==> src/rtl/mux_share_arbiter_pkg.sv <==
// mux_share_arbiter_pkg: grant state encoding and mux select constants
package mux_share_arbiter_pkg;
  typedef enum logic [1:0] {
    ST_IDLE    = 2'd0,
    ST_GRANT_A = 2'd1,
    ST_GRANT_B = 2'd2
  } state_t;
  localparam logic SEL_A = 1'b0;
  localparam logic SEL_B = 1'b1;
endpackage

==> src/rtl/mux_share_arbiter_rr_grant_fsm.sv <==
// rr_grant_fsm: round-robin grant state, burst counter and last-grant tracking
module rr_grant_fsm
  import mux_share_arbiter_pkg::*;
#(
  parameter int MAX_BURST = 4,
  parameter int CNT_W     = 3
) (
  input  logic clk,
  input  logic reset,
  input  logic a_valid,
  input  logic b_valid,
  input  logic accept,
  output logic sel,
  output logic busy
);
  state_t state, state_n, other;
  logic [CNT_W-1:0] cnt, cnt_n;
  logic last, last_n, hold_valid, other_valid;
  assign sel  = (state == ST_GRANT_B);
  assign busy = (state != ST_IDLE);
  always_comb begin
    hold_valid  = sel ? b_valid : a_valid;
    other_valid = sel ? a_valid : b_valid;
    other       = sel ? ST_GRANT_A : ST_GRANT_B;
    state_n     = state;
    cnt_n       = cnt;
    last_n      = last;
    if (state == ST_IDLE) begin
      if (a_valid || b_valid) begin
        // a lone requester wins outright; a tie goes to the source not served last
        last_n  = (a_valid && b_valid) ? ~last : (b_valid ? SEL_B : SEL_A);
        state_n = last_n ? ST_GRANT_B : ST_GRANT_A;
        cnt_n   = '0;
      end
    end else if (accept) begin
      if (cnt == CNT_W'(MAX_BURST - 1)) begin
        cnt_n = '0;
        if (other_valid) begin
          state_n = other;
          last_n  = ~sel;
        end
      end else begin
        cnt_n = cnt + 1'b1;
      end
    end else if (!hold_valid) begin
      state_n = other_valid ? other : ST_IDLE;
      last_n  = other_valid ? ~sel : last;
      cnt_n   = '0;
    end
  end
  always_ff @(posedge clk) begin
    if (reset) begin
      state <= ST_IDLE;
      cnt   <= '0;
      last  <= SEL_B;
    end else begin
      state <= state_n;
      cnt   <= cnt_n;
      last  <= last_n;
    end
  end
endmodule

==> src/rtl/mux_share_arbiter.sv <==
// mux_share_arbiter: two-source round-robin share of one registered output channel
module mux_share_arbiter
  import mux_share_arbiter_pkg::*;
#(
  parameter int DATA_W    = 2,
  parameter int MAX_BURST = 4,
  parameter int CNT_W     = 3
) (
  input  logic              clk,
  input  logic              reset,
  input  logic              a_valid,
  input  logic [DATA_W-1:0] a_data,
  output logic              a_ready,
  input  logic              b_valid,
  input  logic [DATA_W-1:0] b_data,
  output logic              b_ready,
  output logic              out_valid,
  output logic [DATA_W-1:0] out_data,
  input  logic              out_ready,
  output logic              sel,
  output logic              busy
);
  logic space, accept;
  assign space   = !out_valid || out_ready;
  assign a_ready = !reset && busy && (sel == SEL_A) && space;
  assign b_ready = !reset && busy && (sel == SEL_B) && space;
  assign accept  = (a_ready && a_valid) || (b_ready && b_valid);
  rr_grant_fsm #(.MAX_BURST(MAX_BURST), .CNT_W(CNT_W)) u_fsm (
    .clk(clk), .reset(reset), .a_valid(a_valid), .b_valid(b_valid),
    .accept(accept), .sel(sel), .busy(busy)
  );
  always_ff @(posedge clk) begin
    if (reset) begin
      out_valid <= 1'b0;
      out_data  <= '0;
    end else if (accept) begin
      out_valid <= 1'b1;
      out_data  <= (sel == SEL_B) ? b_data : a_data;
    end else if (out_ready) begin
      out_valid <= 1'b0;
    end
  end
endmodule
==> config.mk <==
export PLATFORM = asap7
export DESIGN_NAME = mux_share_arbiter
export DESIGN_NICKNAME = d
export VERILOG_FILES = /design/src/rtl/mux_share_arbiter_pkg.sv /design/src/rtl/mux_share_arbiter_rr_grant_fsm.sv /design/src/rtl/mux_share_arbiter.sv
export SDC_FILE = /design/constraint.sdc
export NUM_CORES = 1
export LEC_CHECK = 0
export ABC_CLOCK_PERIOD_IN_PS = 440
export BUFFER_PORTS_ARGS = -buffer_cell BUFx2_ASAP7_75t_R
export CORE_MARGIN = 3
export CORE_UTILIZATION = 35
export CORNER = TC
export CTS_BUF_LIST = BUFx4_ASAP7_75t_R BUFx8_ASAP7_75t_R BUFx16f_ASAP7_75t_R
export CTS_CLUSTER_SIZE = 25
export DETAILED_ROUTE_END_ITERATION = 7
export GPL_TIMING_DRIVEN = 0
export PLACE_DENSITY_LB_ADDON = 0.2
export SYNTH_ARGS = -nofsm -noshare
export SYNTH_HDL_FRONTEND = slang
export SYNTH_HIERARCHICAL = 1
export SYNTH_MINIMUM_KEEP_SIZE = 0
export SYNTH_SLANG_ARGS = --single-unit
==> constraint.sdc <==
# times in ps, capacitances in fF
create_clock -name clk -period 440 [get_ports clk]
set_input_delay 0 -clock clk [delete_from_list [all_inputs] [get_ports clk]]
set_output_delay 0 -clock clk [all_outputs]
set_load 10 [all_outputs]
* Word level (Yosys, flattened, before mapping)
Index checks and enable logic that the tools add are counted.
** Storage, ports and cells
- Flip-flop bits (word level) :: 9
- Input bits :: 9
- Output and inout bits :: 7
- Word-level logic and storage cells :: 60
** Cells by class
- Add/sub/neg operators :: 1
- Eq/ne operators :: 6
- Mux-type cells :: 27
- Bitwise logic cells :: 2
- Reduce and logical (&&, ||, !) cells :: 19
** Operator list (count)
- $mux 2 :: 10
- $mux 3 :: 5
- $mux 1 :: 12
- $logic_and 1x1->1 :: 8
- $ne 3x1->1 const B :: 2
- $reduce_and 4->1 :: 1
- $reduce_bool 2->1 :: 2
- $add 3x1->3 const B :: 1
- $eq 3x2->1 const B :: 1
- $logic_or 1x1->1 :: 3
- $ne 3x3->1 const B :: 1
- $reduce_and 3->1 :: 1
- $eq 2x2->1 const B :: 1
- $logic_not 1->1 :: 2
- $logic_not 2->1 :: 1
- $ne 2x2->1 const B :: 1
- $not 1->1 :: 2
- $reduce_and 2->1 :: 1

* Depth between registers and ports, before layout
Gate-level depths: netlist of run 1.
- Depth after elaboration :: 8
- Gate-level depth with buffers :: 13
- Depth with buffers taken out :: 11

* By module
The synthesis of run 1 kept the hierarchy.
** Modules (own cells, without submodules)
- rr_grant_fsm :: instances 1, cells an instance 62, area each 7.100 sq um, seq. area each 1.750 sq um
- mux_share_arbiter :: instances 1, cells an instance 25, area each 2.654 sq um, seq. area each 0.875 sq um

* Least setup slack after synthesis of run 1
Ideal clock, no wire load.
- Kind :: flip-flop to flip-flop
- From :: register u_fsm.state[1]
- To :: register u_fsm.cnt[2]
- Setup time :: 20.1 ps
- Arrival time :: 356.0 ps
- Required time :: 419.9 ps
- Path slack :: 63.9 ps
- Cell stages (with the launch flop) :: 13
- Path buffers :: 2
- Clock period less this slack :: 376.1 ps
- Cells stage by stage :: DFFHQNx1 > BUFx6f > INVx1 > AND2x2 > INVx1 > AO21x2 > NAND2x1 > INVx1 > BUFx3 > OR3x1 > AO21x1 > NAND2x1 > OA211x2
** On the way
- Longest elaborated chain between the ends :: 8
- Elaborated cells between the ends (all ways) :: 18
- Those cells by class :: 3 x eq/ne; 3 x mux; 1 x bitwise; 11 x reduce/logical
** RTL lines
- start: declaration :: line mux_share_arbiter_rr_grant_fsm.sv:16 : state_t state, state_n, other;
- start signal: assignment :: line mux_share_arbiter_rr_grant_fsm.sv:57 : state <= state_n;
- $eq 2x2->1 (*) :: line mux_share_arbiter_rr_grant_fsm.sv:19 : assign sel = (state == ST_GRANT_B);
- via sel :: line mux_share_arbiter.sv:20 : output logic sel,
- $not 1->1 :: line mux_share_arbiter.sv:25 : assign a_ready = !reset && busy && (sel == SEL_A) && space;
- $logic_and 1x1->1 (2 in a row) :: line mux_share_arbiter.sv:25
- $logic_and 1x1->1 :: line mux_share_arbiter.sv:27 : assign accept = (a_ready && a_valid) || (b_ready && b_valid);
- $logic_or 1x1->1 (*) :: line mux_share_arbiter.sv:27
- via accept :: line mux_share_arbiter.sv:23 : logic space, accept;
- $ne 3x3->1 (no line) or $mux 3 (tied branches)
- $reduce_and 2->1 (no line) or $mux 3 (tied branches)
- end signal: assignment :: line mux_share_arbiter_rr_grant_fsm.sv:58 : cnt <= cnt_n;
- end: declaration :: line mux_share_arbiter_rr_grant_fsm.sv:17 : logic [CNT_W-1:0] cnt, cnt_n;
Mark *: on every way through the listed nets, which the timed path passes. The rest lies on a longest branch.
A chain may end at the register's enable or synchronous reset.

* Worst setup path after layout of run 1
- From :: register u_fsm.state[1]
- To :: register u_fsm.cnt[2]
** On the way
- Longest elaborated chain between the ends :: 8
- Elaborated cells between the ends (all ways) :: 18
- Those cells by class :: 3 x eq/ne; 3 x mux; 1 x bitwise; 11 x reduce/logical
** RTL lines (line)
- $eq 2x2->1 or $reduce_bool 2->1 (tied branches) :: mux_share_arbiter_rr_grant_fsm.sv:19, mux_share_arbiter_rr_grant_fsm.sv:20
- $not 1->1 or $logic_and 1x1->1 (tied branches) :: mux_share_arbiter.sv:25, mux_share_arbiter.sv:26
- $logic_and 1x1->1 (on tied branches) (2 in a row) :: mux_share_arbiter.sv:25, mux_share_arbiter.sv:26
- $logic_and 1x1->1 :: mux_share_arbiter.sv:27
- $logic_or 1x1->1 (*) :: mux_share_arbiter.sv:27
- via accept :: mux_share_arbiter.sv:23
- $ne 3x3->1 (no line) or $mux 3 (tied branches)
- $reduce_and 2->1 (no line) or $mux 3 (tied branches)
Marks and branches as above.

==> Implementation_results.wiki, run 1 <==
{| class="wikitable"
! Metric !! Value
|-
| Peak VDD IR || 0.00432 V
|-
| Detailed placer's ending HPWL || 178 microns
|-
| Setup repair after global routing missed its margin || no
|-
| Count of final hold-check violations || 0
|-
| Kind of path behind the tightest hold check || in2reg
|-
| Number of flip-flops and latches in the synthesized netlist || 9
|-
| Sequence of cells on the critical path || BUFx6f, INVx1, AND2x2, AND2x2, AO21x2, NAND2x1, INVx1, BUFx3, OR3x1, AO21x1, NAND2x1, OA211x2
|-
| Crit path launch type || flip-flop
|-
| Number of buffers created by CTS || 3
|-
| # setup viols final || 0
|-
| Worst setup path class || reg2reg
|-
| Largest stage delay on the critical path || 54 ps
|-
| Dominant register cell in the synthesized netlist || DFFHQNx1_ASAP7_75t_R
|-
| Leak pwr || 0.0111 uW
|-
| Average cell area after synthesis || 0.112 sq um
|-
| Post-detailed-route DRC marker count || 0
|-
| Fraction of final layout cells sized beyond drive strength 1 || 43.6%
|-
| Synthesized net count || 96
|-
| Highest fanout seen on the critical path || 10
|-
| I/O Pins || 16
|-
| Largest net degree at the start of global routing || 11
|-
| Sequential cell area fraction in the yosys report || 26.9%
|-
| Global router's overall resource usage || 2.19%
|-
| Fin Setup TNS || 0 ps
|-
| Arrival time worst endpoint || 400 ps
|-
| Number of unique standard cell types used by synthesis || 25
|-
| Placer Congestion || 0.457
|-
| Data required time at the worst endpoint || 477 ps
|-
| Library cell contributing the largest single delay on the critical path || DFFHQNx1_ASAP7_75t_R
|-
| Worst skew pair latency || 47 ps
|-
| Count of final max-slew check failures || 0
|-
| Overflow after GRT || 0
|-
| Count of mapped cells out of synthesis || 87
|-
| DRT Pass-1 Iters || 4
|-
| Slew HR || 83.5%
|-
| First-pass GRT wire length || 347 microns
|-
| Ys Warns || 33
|-
| Core area || 25.5 sq um
|-
| Upper clock frequency limit || 2760 MHz
|-
| Vias after detailed routing || 826
|-
| Via/cell ratio || 5.66
|-
| Final critical path time including I/O delays and setup || 362 ps
|-
| Floorplan die height || 11.3 microns
|-
| Die area || 127 sq um
|-
| Clock slew at reported path FFs || 15 ps
|-
| Total wire length after detailed routing || 217 microns
|-
| Die Wd || 11.3 microns
|-
| Cell Rows || 18
|-
| Count of fill cells added during filler insertion || 148
|-
| Max_cap viols || 0
|-
| Area overhead of the layout relative to synthesis || 29.1%
|-
| Number of nets at the end of the flow || 120
|-
| Overall power consumption || 151 uW
|-
| Layout Skew || 1.21 ps
|-
| Post-cts sizing count || 0
|-
| H-tree levels || 1
|-
| Initial core utilization || 38.3%
|-
| Fraction of the cycle the final worst path needs || 82.3%
|-
| Outcome || finished clean
|-
| Number of input and output port buffers inserted || 15
|-
| Pwr Density || 12000 mW/mm^2
|-
| Netlist area before placement || 9.75 sq um
|-
| Fraction of synthesis flops using an asynchronous set or reset pin || 0%
|-
| Actual slew at the worst max-slew pin || 52.7 ps
|-
| Antenna violation net count after detailed routing || 0
|-
| Initial DRC Count || 9
|-
| Vias in the first global route || 753
|-
| Crit. End Element || flip-flop
|-
| Sinks on the clock net || 9
|-
| TritonCTS clock tree || done
|-
| CTS Root Buffer Type || BUFx4_ASAP7_75t_R
|-
| Mean routed wirelength per cell || 1.49 microns
|-
| Clock Path Buffers || 2
|-
| Antenna Cells || 0
|}
-- final cells by class --
class	count	area [sq um]	share of cell area (%)
Sequential cell	9	2.62	20.8
Clock buffer	4	0.408	3.24
Tap cell	36	1.05	8.33
Buffer	4	0.452	3.59
Multi-Input combinational cell	59	6.02	47.8
Inverter	15	0.656	5.21
Timing Repair Buffer	19	1.39	11.0
-- cells in the mapped netlist (2+ instances only) --
master                 n  area [sq um]
NAND3x1_ASAP7_75t_R    3         0.481
INVx1_ASAP7_75t_R     15         0.656
NOR2x1_ASAP7_75t_R     4         0.350
OAI21x1_ASAP7_75t_R    3         0.350
OA211x2_ASAP7_75t_R    5         0.583
AOI21x1_ASAP7_75t_R    4         0.467
NAND2x1_ASAP7_75t_R    3         0.262
OR2x2_ASAP7_75t_R      3         0.262
DFFHQNx1_ASAP7_75t_R   9          2.62
AND2x2_ASAP7_75t_R     7         0.612
AO21x1_ASAP7_75t_R     9         0.787
OA21x2_ASAP7_75t_R     2         0.204
BUFx6f_ASAP7_75t_R     2         0.292
AND5x1_ASAP7_75t_R     2         0.233
OR3x1_ASAP7_75t_R      6         0.525
-- sequential cells by signal (all words and copies together), names as in the netlist --
name	cells
u_fsm/state	2
out_valid	1
u_fsm/cnt	3
u_fsm/last	1
out_data	2
-- final timing paths --
path	start	end	slack [ps]	depth (start not counted)
min	a_data[1]	out_data[1]$_SDFFE_PP0P_	4	3
min reg2reg	u_fsm/last$_SDFFE_PP1P_	u_fsm/last$_SDFFE_PP1P_	68	2
max reg2reg	u_fsm/state[1]$_SDFFE_PP0P_	u_fsm/cnt[2]$_SDFFE_PP0P_	78	12
max	u_fsm/state[1]$_SDFFE_PP0P_	u_fsm/cnt[2]$_SDFFE_PP0P_	78	12
-- where the power goes --
part / switching, uW / internal [uW]
registers: 2.24 / 33.8
logic: 55.4 / 34.2
clock network: 9.14 / 16.2
-- critical path: cells and delay by family, from the launching register on --
| family | cells | cell delay (ps) |
|---|---|---|
| DFF | 1 | 54 |
| and+or+nand+nor | 5 | 124 |
| buffers and inverters | 4 | 82 |
| AOI/OAI and AO/OA | 3 | 89 |
-- through the flow --
step,util [%],area [sq um],hold WS [ps],setup WS [ps],instances
detailed placement,46.7,11.9,16.2,73.9,138
global route,49.5,12.6,3.40,64.6,146
global placement,46.7,11.9,15.4,75.2,138
CTS,49.5,12.6,3.64,78.6,146
floorplan,-,9.75,-5.29,63.9,87
finish,49.5,12.6,3.67,77.7,146
-- what timing repair did --
action	CTS	global route
hold buffers	4	0
hold endpoints to repair	3	0
setup buffers	0	0
-- metal layers --
layer	global-route usage, %	routed length [microns]	vias up
M1	-	-	342
M2	5.18	99	426
M3	3.10	81	49
M4	1.05	19	9
M5	1.55	18	0
M6	0	0	0
M7	0	0	-
-- cell usage in the layout (no fill, tap or decap) --
| cell type | instances |
|---|---|
| BUFx6f_ASAP7_75t_R | 2 |
| NAND3x1_ASAP7_75t_R | 3 |
| OA21x2_ASAP7_75t_R | 2 |
| AND2x2_ASAP7_75t_R | 7 |
| OAI21x1_ASAP7_75t_R | 3 |
| AOI21x1_ASAP7_75t_R | 4 |
| OA22x2_ASAP7_75t_R | 1 |
| AND5x1_ASAP7_75t_R | 2 |
| AND4x1_ASAP7_75t_R | 1 |
| OR3x1_ASAP7_75t_R | 6 |
| NAND2x1_ASAP7_75t_R | 3 |
| NAND2x2_ASAP7_75t_R | 1 |
| AO21x1_ASAP7_75t_R | 9 |
| OR4x1_ASAP7_75t_R | 1 |
| DFFHQNx1_ASAP7_75t_R | 9 |
| AO21x2_ASAP7_75t_R | 1 |
| AND3x2_ASAP7_75t_R | 1 |
| NOR2x1_ASAP7_75t_R | 4 |
| BUFx2_ASAP7_75t_R | 20 |
| BUFx3_ASAP7_75t_R | 1 |
| INVx1_ASAP7_75t_R | 15 |
| BUFx4_ASAP7_75t_R | 4 |
| AND3x1_ASAP7_75t_R | 1 |
| OR2x2_ASAP7_75t_R | 3 |
| OR5x1_ASAP7_75t_R | 1 |
| OA211x2_ASAP7_75t_R | 5 |
-- logic make-up (layout without fill, tap and decap cells) --
kind of cell	Yosys count	count (layout)	synth area share, %
DFF	9	9	26.9
and+or+nand+nor	34	34	34.7
buffers and inverters	19	42	11.4
AOI/OAI and AO/OA	25	25	27.1
No activity file was read; power rests on OpenSTA's default activity.
==> inputs of run 2 (changes only) <==
- ABC_AREA: not set -> 1
- ABC_CLOCK_PERIOD_IN_PS: 440 -> 355
- clock period: 440 -> 355 ps (I/O delays scaled with it)
==> run 2 against run 1 <==
Compared with the run above: clock skew grew 0.27 ps; synthesized cell count grew 16%; wire length grew 3.2%; utilization shrank 1.4 points; fmax grew 7.6%; critical path depth grew 4; via count shrank 1.9%; clock power grew 21%; sequential share of layout area shrank 3.2 points; combinational power shrank 19%; largest cell class unchanged; sequential power grew 8.1%; synthesized area grew 22%.
==> Implementation_results.wiki, run 2 <==
{| class="wikitable"
! Metric !! Value
|-
| Placer Congestion || 0.460
|-
| Peak VDD IR || 0.00427 V
|-
| Count of final hold-check violations || 0
|-
| DRT Pass-1 Iters || 2
|-
| TritonCTS clock tree || done
|-
| Post-detailed-route DRC marker count || 0
|-
| Post-CTS Hold Buffers || 5
|-
| Worst setup path class || reg2reg
|-
| Leading cell type in the layout, fill and taps excluded || BUFx2_ASAP7_75t_R
|-
| M2 Usage GRT || 4.68%
|-
| Mean routed wirelength per cell || 1.36 microns
|-
| Sequential cell area fraction in the yosys report || 22.1%
|-
| Max_cap viols || 0
|-
| Ranking of synthesized cells by instance count || 15 x INVx1_ASAP7_75t_R, 10 x AOI21x1_ASAP7_75t_R, 10 x NAND2x1_ASAP7_75t_R, 10 x OAI21x1_ASAP7_75t_R
|-
| Leading registers by flop count || u_fsm/cnt x3, out_data x2, u_fsm/state x2
|-
| Total wire length after detailed routing || 224 microns
|-
| Total cell area at the placement stage || 14.2 sq um
|-
| Leak pwr || 0.0135 uW
|-
| Final std cell area, no fill || 15.0 sq um
|-
| Setup repair after global routing missed its margin || no
|-
| Post-cts sizing count || 0
|-
| Initial core utilization || 38.0%
|-
| Cell Rows || 20
|-
| Global router's overall resource usage || 2.13%
|-
| Arrival time worst endpoint || 379 ps
|-
| Fraction of the cycle the final worst path needs || 94.8%
|-
| Sinks on the clock net || 9
|-
| Core area || 31.2 sq um
|-
| Netlist area before placement || 11.9 sq um
|-
| Fraction of synthesis flops using an asynchronous set or reset pin || 0%
|-
| Number of input and output port buffers inserted || 15
|-
| Data required time at the worst endpoint || 398 ps
|-
| Kind of path behind the tightest hold check || in2reg
|-
| Count of final max-slew check failures || 0
|-
| Upper clock frequency limit || 2970 MHz
|-
| Max reg flops || 3
|-
| Count of mapped cells out of synthesis || 101
|-
| Actual slew at the worst max-slew pin || 72.4 ps
|-
| Dominant cells by area after synthesis || DFFHQNx1_ASAP7_75t_R 22%, AOI21x1_ASAP7_75t_R 9.8%, OAI21x1_ASAP7_75t_R 9.8%, NAND2x1_ASAP7_75t_R 7.4%, NOR2x1_ASAP7_75t_R 6.6%
|-
| First-pass GRT wire length || 378 microns
|-
| Count of fill cells added during filler insertion || 183
|-
| Top register by number of flip-flops || u_fsm/cnt
|-
| Final critical path time including I/O delays and setup || 337 ps
|-
| Count of buffers added by post-CTS timing repair for setup || 0
|-
| Detailed placer's ending HPWL || 199 microns
|-
| H-tree levels || 1
|-
| Largest net degree at the start of global routing || 8
|-
| M4 track demand over resource || 1.21%
|-
| Crit path launch type || flip-flop
|-
| Ys Warns || 33
|-
| Top library cells by usage in the layout, fill and taps aside || 20 x BUFx2_ASAP7_75t_R, 15 x INVx1_ASAP7_75t_R, 10 x OAI21x1_ASAP7_75t_R, 10 x NAND2x1_ASAP7_75t_R, 10 x AOI21x1_ASAP7_75t_R
|-
| Number of buffers created by CTS || 3
|-
| Antenna Cells || 0
|-
| Clock slew at reported path FFs || 14 ps
|-
| Highest fanout seen on the critical path || 6
|-
| Outcome || finished clean
|-
| CTS Root Buffer Type || BUFx4_ASAP7_75t_R
|-
| Vias after detailed routing || 810
|-
| Floorplan die height || 11.8 microns
|-
| Yosys top cell by area || DFFHQNx1_ASAP7_75t_R
|-
| Area overhead of the layout relative to synthesis || 26.4%
|-
| M3 capacity usage during global routing || 3.64%
|-
| Area share of the leading cell type in the synthesized netlist || 22.1%
|-
| Slew HR || 77.4%
|-
| Pwr Density || 9490 mW/mm^2
|-
| WHS || 0.997 ps
|-
| Die area || 140 sq um
|-
| Vias in the first global route || 842
|-
| Die Wd || 11.8 microns
|-
| # setup viols final || 0
|-
| Via/cell ratio || 4.91
|-
| Antenna violation net count after detailed routing || 0
|-
| Number of flip-flops and latches in the synthesized netlist || 9
|-
| Highest-utilization routing layer at the global route stage || M2
|-
| Fin Setup TNS || 0 ps
|-
| Routed length on M4 || 18 microns
|-
| Number of unique standard cell types used by synthesis || 22
|-
| Layout Skew || 1.49 ps
|-
| Dominant register cell in the synthesized netlist || DFFHQNx1_ASAP7_75t_R
|-
| Fraction of final layout cells sized beyond drive strength 1 || 44.0%
|-
| Clock Path Buffers || 2
|-
| Average cell area after synthesis || 0.118 sq um
|-
| I/O Pins || 16
|-
| Overflow after GRT || 0
|-
| Number of nets at the end of the flow || 135
|-
| Sum of M3 wire segment lengths after detailed routing || 95 microns
|-
| Top-count cell post-synth || INVx1_ASAP7_75t_R
|-
| M2 Routed Length || 95 microns
|-
| Worst skew pair latency || 47 ps
|-
| Synthesized net count || 110
|-
| Initial DRC Count || 15
|-
| Crit. End Element || flip-flop
|}
-- run 2: layout make-up --
class	count	area (sq um)	area share [%]
Clock buffer	4	0.408	2.72
Inverter	22	1.21	8.07
Tap cell	40	1.17	7.77
Buffer	3	0.437	2.92
Sequential cell	9	2.64	17.6
Multi-Input combinational cell	67	7.68	51.2
Timing Repair Buffer	20	1.46	9.72
-- run 2: layer usage --
metal | share of wire [%] | up-vias
M4 | 8.0 | 8
M2 | 42 | 414
M6 | 0 | 0
M3 | 42 | 28
M1 | - | 360
M7 | 0 | -
M5 | 6.7 | 0
-- run 2: path summary, 6_finish.rpt --
check	start	end	slack (ps)	cells past startpoint
max	u_fsm/state[0]$_SDFFE_PP0P_	u_fsm/state[0]$_SDFFE_PP0P_	18	16
min	reset	out_valid$_SDFFE_PP0P_	1	4
max reg2reg	u_fsm/state[0]$_SDFFE_PP0P_	u_fsm/state[0]$_SDFFE_PP0P_	18	16
min reg2reg	u_fsm/last$_SDFFE_PP1P_	u_fsm/last$_SDFFE_PP1P_	64	3
-- run 2: worst max-delay path, cell delays in order (launching register included) --
cell and delay [ps]:
DFFHQNx1_ASAP7_75t_R 54, BUFx6f_ASAP7_75t_R 25, INVx5_ASAP7_75t_R 12, NOR2x2_ASAP7_75t_R 15, BUFx6f_ASAP7_75t_R 25, OAI21x1_ASAP7_75t_R 16
NOR2x2_ASAP7_75t_R 16, NAND2x2_ASAP7_75t_R 16, INVx4_ASAP7_75t_R 14, NOR2x2_ASAP7_75t_R 15, INVx3_ASAP7_75t_R 14, AND2x4_ASAP7_75t_R 23
INVx4_ASAP7_75t_R 9, AOI21x1_ASAP7_75t_R 26, NOR2x2_ASAP7_75t_R 21, NAND2x1_ASAP7_75t_R 18, AOI21x1_ASAP7_75t_R 10
-- run 2: where the power goes --
group | total (uW) | leakage, uW | internal (uW) | switching (uW)
logic | 73.0 | 0.0110 | 23.4 | 49.5
clock network | 30.5 | 0.000477 | 20.0 | 10.5
registers | 38.9 | 0.00205 | 35.9 | 2.97
-- run 2: cell families (layout without fill, tap and decap cells) --
kind of cell	count (synthesis)	count (layout)	synth area share (%)
AOI/OAI and AO/OA	29	29	27.5
xor gates and xnor gates	1	1	1.35
buffers and inverters	25	49	13.1
DFF	9	9	22.1
and+or+nand+nor	37	37	35.9
-- run 2: stage by stage --
stage | cells | setup slack [ps] | util (%) | power [uW]
floorplan | 101 | -21.8 | - | 102
global placement | 156 | 15.6 | 45.6 | 112
detailed placement | 156 | 12.5 | 45.6 | 113
CTS | 165 | 15.7 | 48.1 | 144
global route | 165 | 0.811 | 48.1 | 148
finish | 165 | 18.4 | 48.1 | 142
==> inputs of run 3 (changes only) <==
- ABC_AREA: 1 -> not set
- CORE_MARGIN: 3 -> 0.75
==> run 3 against run 2 <==
Compared with the run above: sequential power grew 15%; worst setup slack got worse by 2.5 ps; first-iteration DRC count shrank 87%; combinational power grew 58%; highest routed layer unchanged; sequential share of layout area increased by 2.7 points; register-to-register slack worse by 3 ps; via count up 1.7%; critical path depth down 4; clock-buffer cell count unchanged; cell count decreased by 10%.
==> Implementation_results.wiki, run 3 (synthesized netlist as in run 1, its figures left out) <==
{| class="wikitable"
! Metric !! Value
|-
| Internal reg-to-reg setup slack || 16 ps
|-
| Vias after detailed routing || 824
|-
| Critical path endpoint || u_fsm/cnt[2]$_SDFFE_PP0P_
|-
| Worst Setup SP || u_fsm/state[1]$_SDFFE_PP0P_
|-
| H-tree levels || 1
|-
| WHS || 4.48 ps
|-
| Clock Path Buffers || 2
|-
| Placer Congestion || 0.463
|-
| Floorplan die height || 6.78 microns
|-
| Max reg flops || 3
|-
| Switching power share of the total || 44.0%
|-
| Antenna violation net count after detailed routing || 0
|-
| Switching power summed over all nets || 83.8 uW
|-
| Total wire length after detailed routing || 182 microns
|-
| Data required time at the worst endpoint || 391 ps
|-
| Number of input and output port buffers inserted || 15
|-
| Worst R2R Path Depth || 12
|-
| Combinational cell fraction of total power || 60.2%
|-
| Sinks on the clock net || 9
|-
| Final critical path time including I/O delays and setup || 339 ps
|-
| First-pass GRT wire length || 314 microns
|-
| Die area || 46.0 sq um
|-
| Mean routed wirelength per cell || 1.23 microns
|-
| Slew HR || 84.2%
|-
| M4 track demand over resource || 2.72%
|-
| Overflow after GRT || 0
|-
| Vias in the first global route || 751
|-
| Worst setup path class || reg2reg
|-
| Dpl cells || 140
|-
| Highest-utilization routing layer at the global route stage || M2
|-
| Count of final hold-check violations || 0
|-
| Number of non-filler instances in the completed layout || 148
|-
| Setup repair after global routing missed its margin || no
|-
| Worst skew pair latency || 47 ps
|-
| End-of-flow core utilization || 48.0%
|-
| TritonCTS clock tree || done
|-
| Max_cap viols || 0
|-
| Count of buffers added by post-CTS timing repair for setup || 0
|-
| DRT Pass-1 Iters || 2
|-
| Fraction of the cycle the final worst path needs || 95.5%
|-
| Actual slew at the worst max-slew pin || 50.4 ps
|-
| Pwr Density || 14800 mW/mm^2
|-
| Outcome || finished clean
|-
| Kind of path behind the tightest hold check || in2reg
|-
| Die Wd || 6.78 microns
|-
| Clock network fraction of design power || 16.4%
|-
| M2 Usage GRT || 12.6%
|-
| Upper clock frequency limit || 2950 MHz
|-
| CTS Root Buffer Type || BUFx4_ASAP7_75t_R
|-
| Peak VDD IR || 0.00408 V
|-
| Top register by number of flip-flops || u_fsm/cnt
|-
| Cell Rows || 19
|-
| Detailed placer's ending HPWL || 142 microns
|-
| I/O Pins || 16
|-
| Core area || 26.9 sq um
|-
| Post-detailed-route DRC marker count || 0
|-
| Top library cells by usage in the layout, fill and taps aside || 20 x BUFx2_ASAP7_75t_R, 13 x INVx1_ASAP7_75t_R, 9 x DFFHQNx1_ASAP7_75t_R
|-
| Antenna Cells || 0
|-
| Initial core utilization || 36.3%
|-
| Clock slew at reported path FFs || 15 ps
|-
| Worst r2r src || u_fsm/state[1]$_SDFFE_PP0P_
|-
| Leading cell type in the layout, fill and taps excluded || BUFx2_ASAP7_75t_R
|-
| Leading registers by flop count || u_fsm/cnt x3, out_data x2, u_fsm/state x2
|-
| M3 capacity usage during global routing || 10.6%
|-
| Number of nets at the end of the flow || 120
|-
| Count of final max-slew check failures || 0
|-
| Layout Skew || 1.31 ps
|-
| Crit. End Element || flip-flop
|-
| Number of buffers created by CTS || 3
|-
| Global router's overall resource usage || 5.71%
|-
| Largest net degree at the start of global routing || 11
|-
| Area overhead of the layout relative to synthesis || 32.3%
|-
| Cell internal pwr || 107 uW
|-
| Initial DRC Count || 2
|-
| Fraction of final layout cells sized beyond drive strength 1 || 47.3%
|-
| Sequential Power Share || 23.4%
|-
| Highest fanout seen on the critical path || 10
|-
| Arrival time worst endpoint || 375 ps
|-
| # setup viols final || 0
|-
| Leak pwr || 0.0117 uW
|-
| Worst reg2reg path endpoint || u_fsm/cnt[2]$_SDFFE_PP0P_
|-
| Via/cell ratio || 5.57
|-
| Crit path launch type || flip-flop
|-
| Overall power consumption || 190 uW
|}
-- run 3: cell count changes in the layout (fill, tap and decap cells not counted), sizes merged, moves of 2 or more --
cell   previous run  this run
NAND2            13         4
AND5              0         2
AOI21            10         4
NOR2             14         4
OR2               0         3
OA21              4         2
INV              22        15
OR3               0         6
OAI21            10         3
AND2              5         7
OA211             1         5
AO21              3        10
AND3              0         2
-- run 3: how the worst min path moves through the flow --
stage               startpoint                        to  depth (start not counted)
floorplan                reset    out_valid$_SDFFE_PP0P_                          1
finish               a_data[1]  out_data[1]$_SDFFE_PP0P_                          3
CTS                  a_data[1]  out_data[1]$_SDFFE_PP0P_                          3
detailed placement       reset    out_valid$_SDFFE_PP0P_                          2
global route         a_data[1]  out_data[1]$_SDFFE_PP0P_                          3
global placement         reset    out_valid$_SDFFE_PP0P_                          2
-- run 3: critical path: stages (launching register included) --
cell                  delay (ps)
DFFHQNx1_ASAP7_75t_R          54
BUFx6f_ASAP7_75t_R            24
INVx2_ASAP7_75t_R             12
AND2x6_ASAP7_75t_R            25
AND2x2_ASAP7_75t_R            20
AO21x2_ASAP7_75t_R            30
NAND2x2_ASAP7_75t_R           16
INVx1_ASAP7_75t_R             15
BUFx6f_ASAP7_75t_R            23
OR3x1_ASAP7_75t_R             30
AO21x2_ASAP7_75t_R            31
NAND2x1_ASAP7_75t_R           15
OA211x2_ASAP7_75t_R           27
-- run 3: repair_timing --
action	CTS	global route
setup endpoints to repair	0	6
hold buffers	4	0
resized for setup	0	2
endpoints found under the hold margin	3	0
-- run 3: power by group through the flow --
stage | logic (uW) | clock network (uW) | registers [uW]
2_1_floorplan | 98.2 | 0 | 45.5
3_3_place_gp | 113 | 0 | 45.7
3_5_place_dp | 113 | 0 | 45.7
4_1_cts | 114 | 31.7 | 44.6
5_1_grt | 120 | 32.7 | 45.0
6_report | 115 | 31.2 | 44.6
-- run 3: per-stage QoR --
step / worst slack, ps / cell area (sq um) / TNS [ps]
2_1_floorplan: 4.08 / 9.93 / 0
3_3_place_gp: 1.55 / 12.1 / 0
3_5_place_dp: -0.671 / 12.1 / -0.671
4_1_cts: 4.69 / 12.8 / 0
5_1_grt: 2.42 / 12.9 / 0
6_report: 15.9 / 12.9 / 0
-- run 3: final cells by class --
class,instances,area (sq um)
Tap cell,38,1.11
Timing Repair Buffer,19,1.39
Buffer,4,0.510
Fill cell,157,14.0
Clock buffer,4,0.408
Inverter,15,0.685
Multi-Input combinational cell,59,6.18
Sequential cell,9,2.62
-- run 3: per-layer routing --
metal	part of all wire (%)	wire length, microns
M2	39	71
M4	11	20
M6	0	0
M5	2.2	4
M3	47	86
M7	0	0
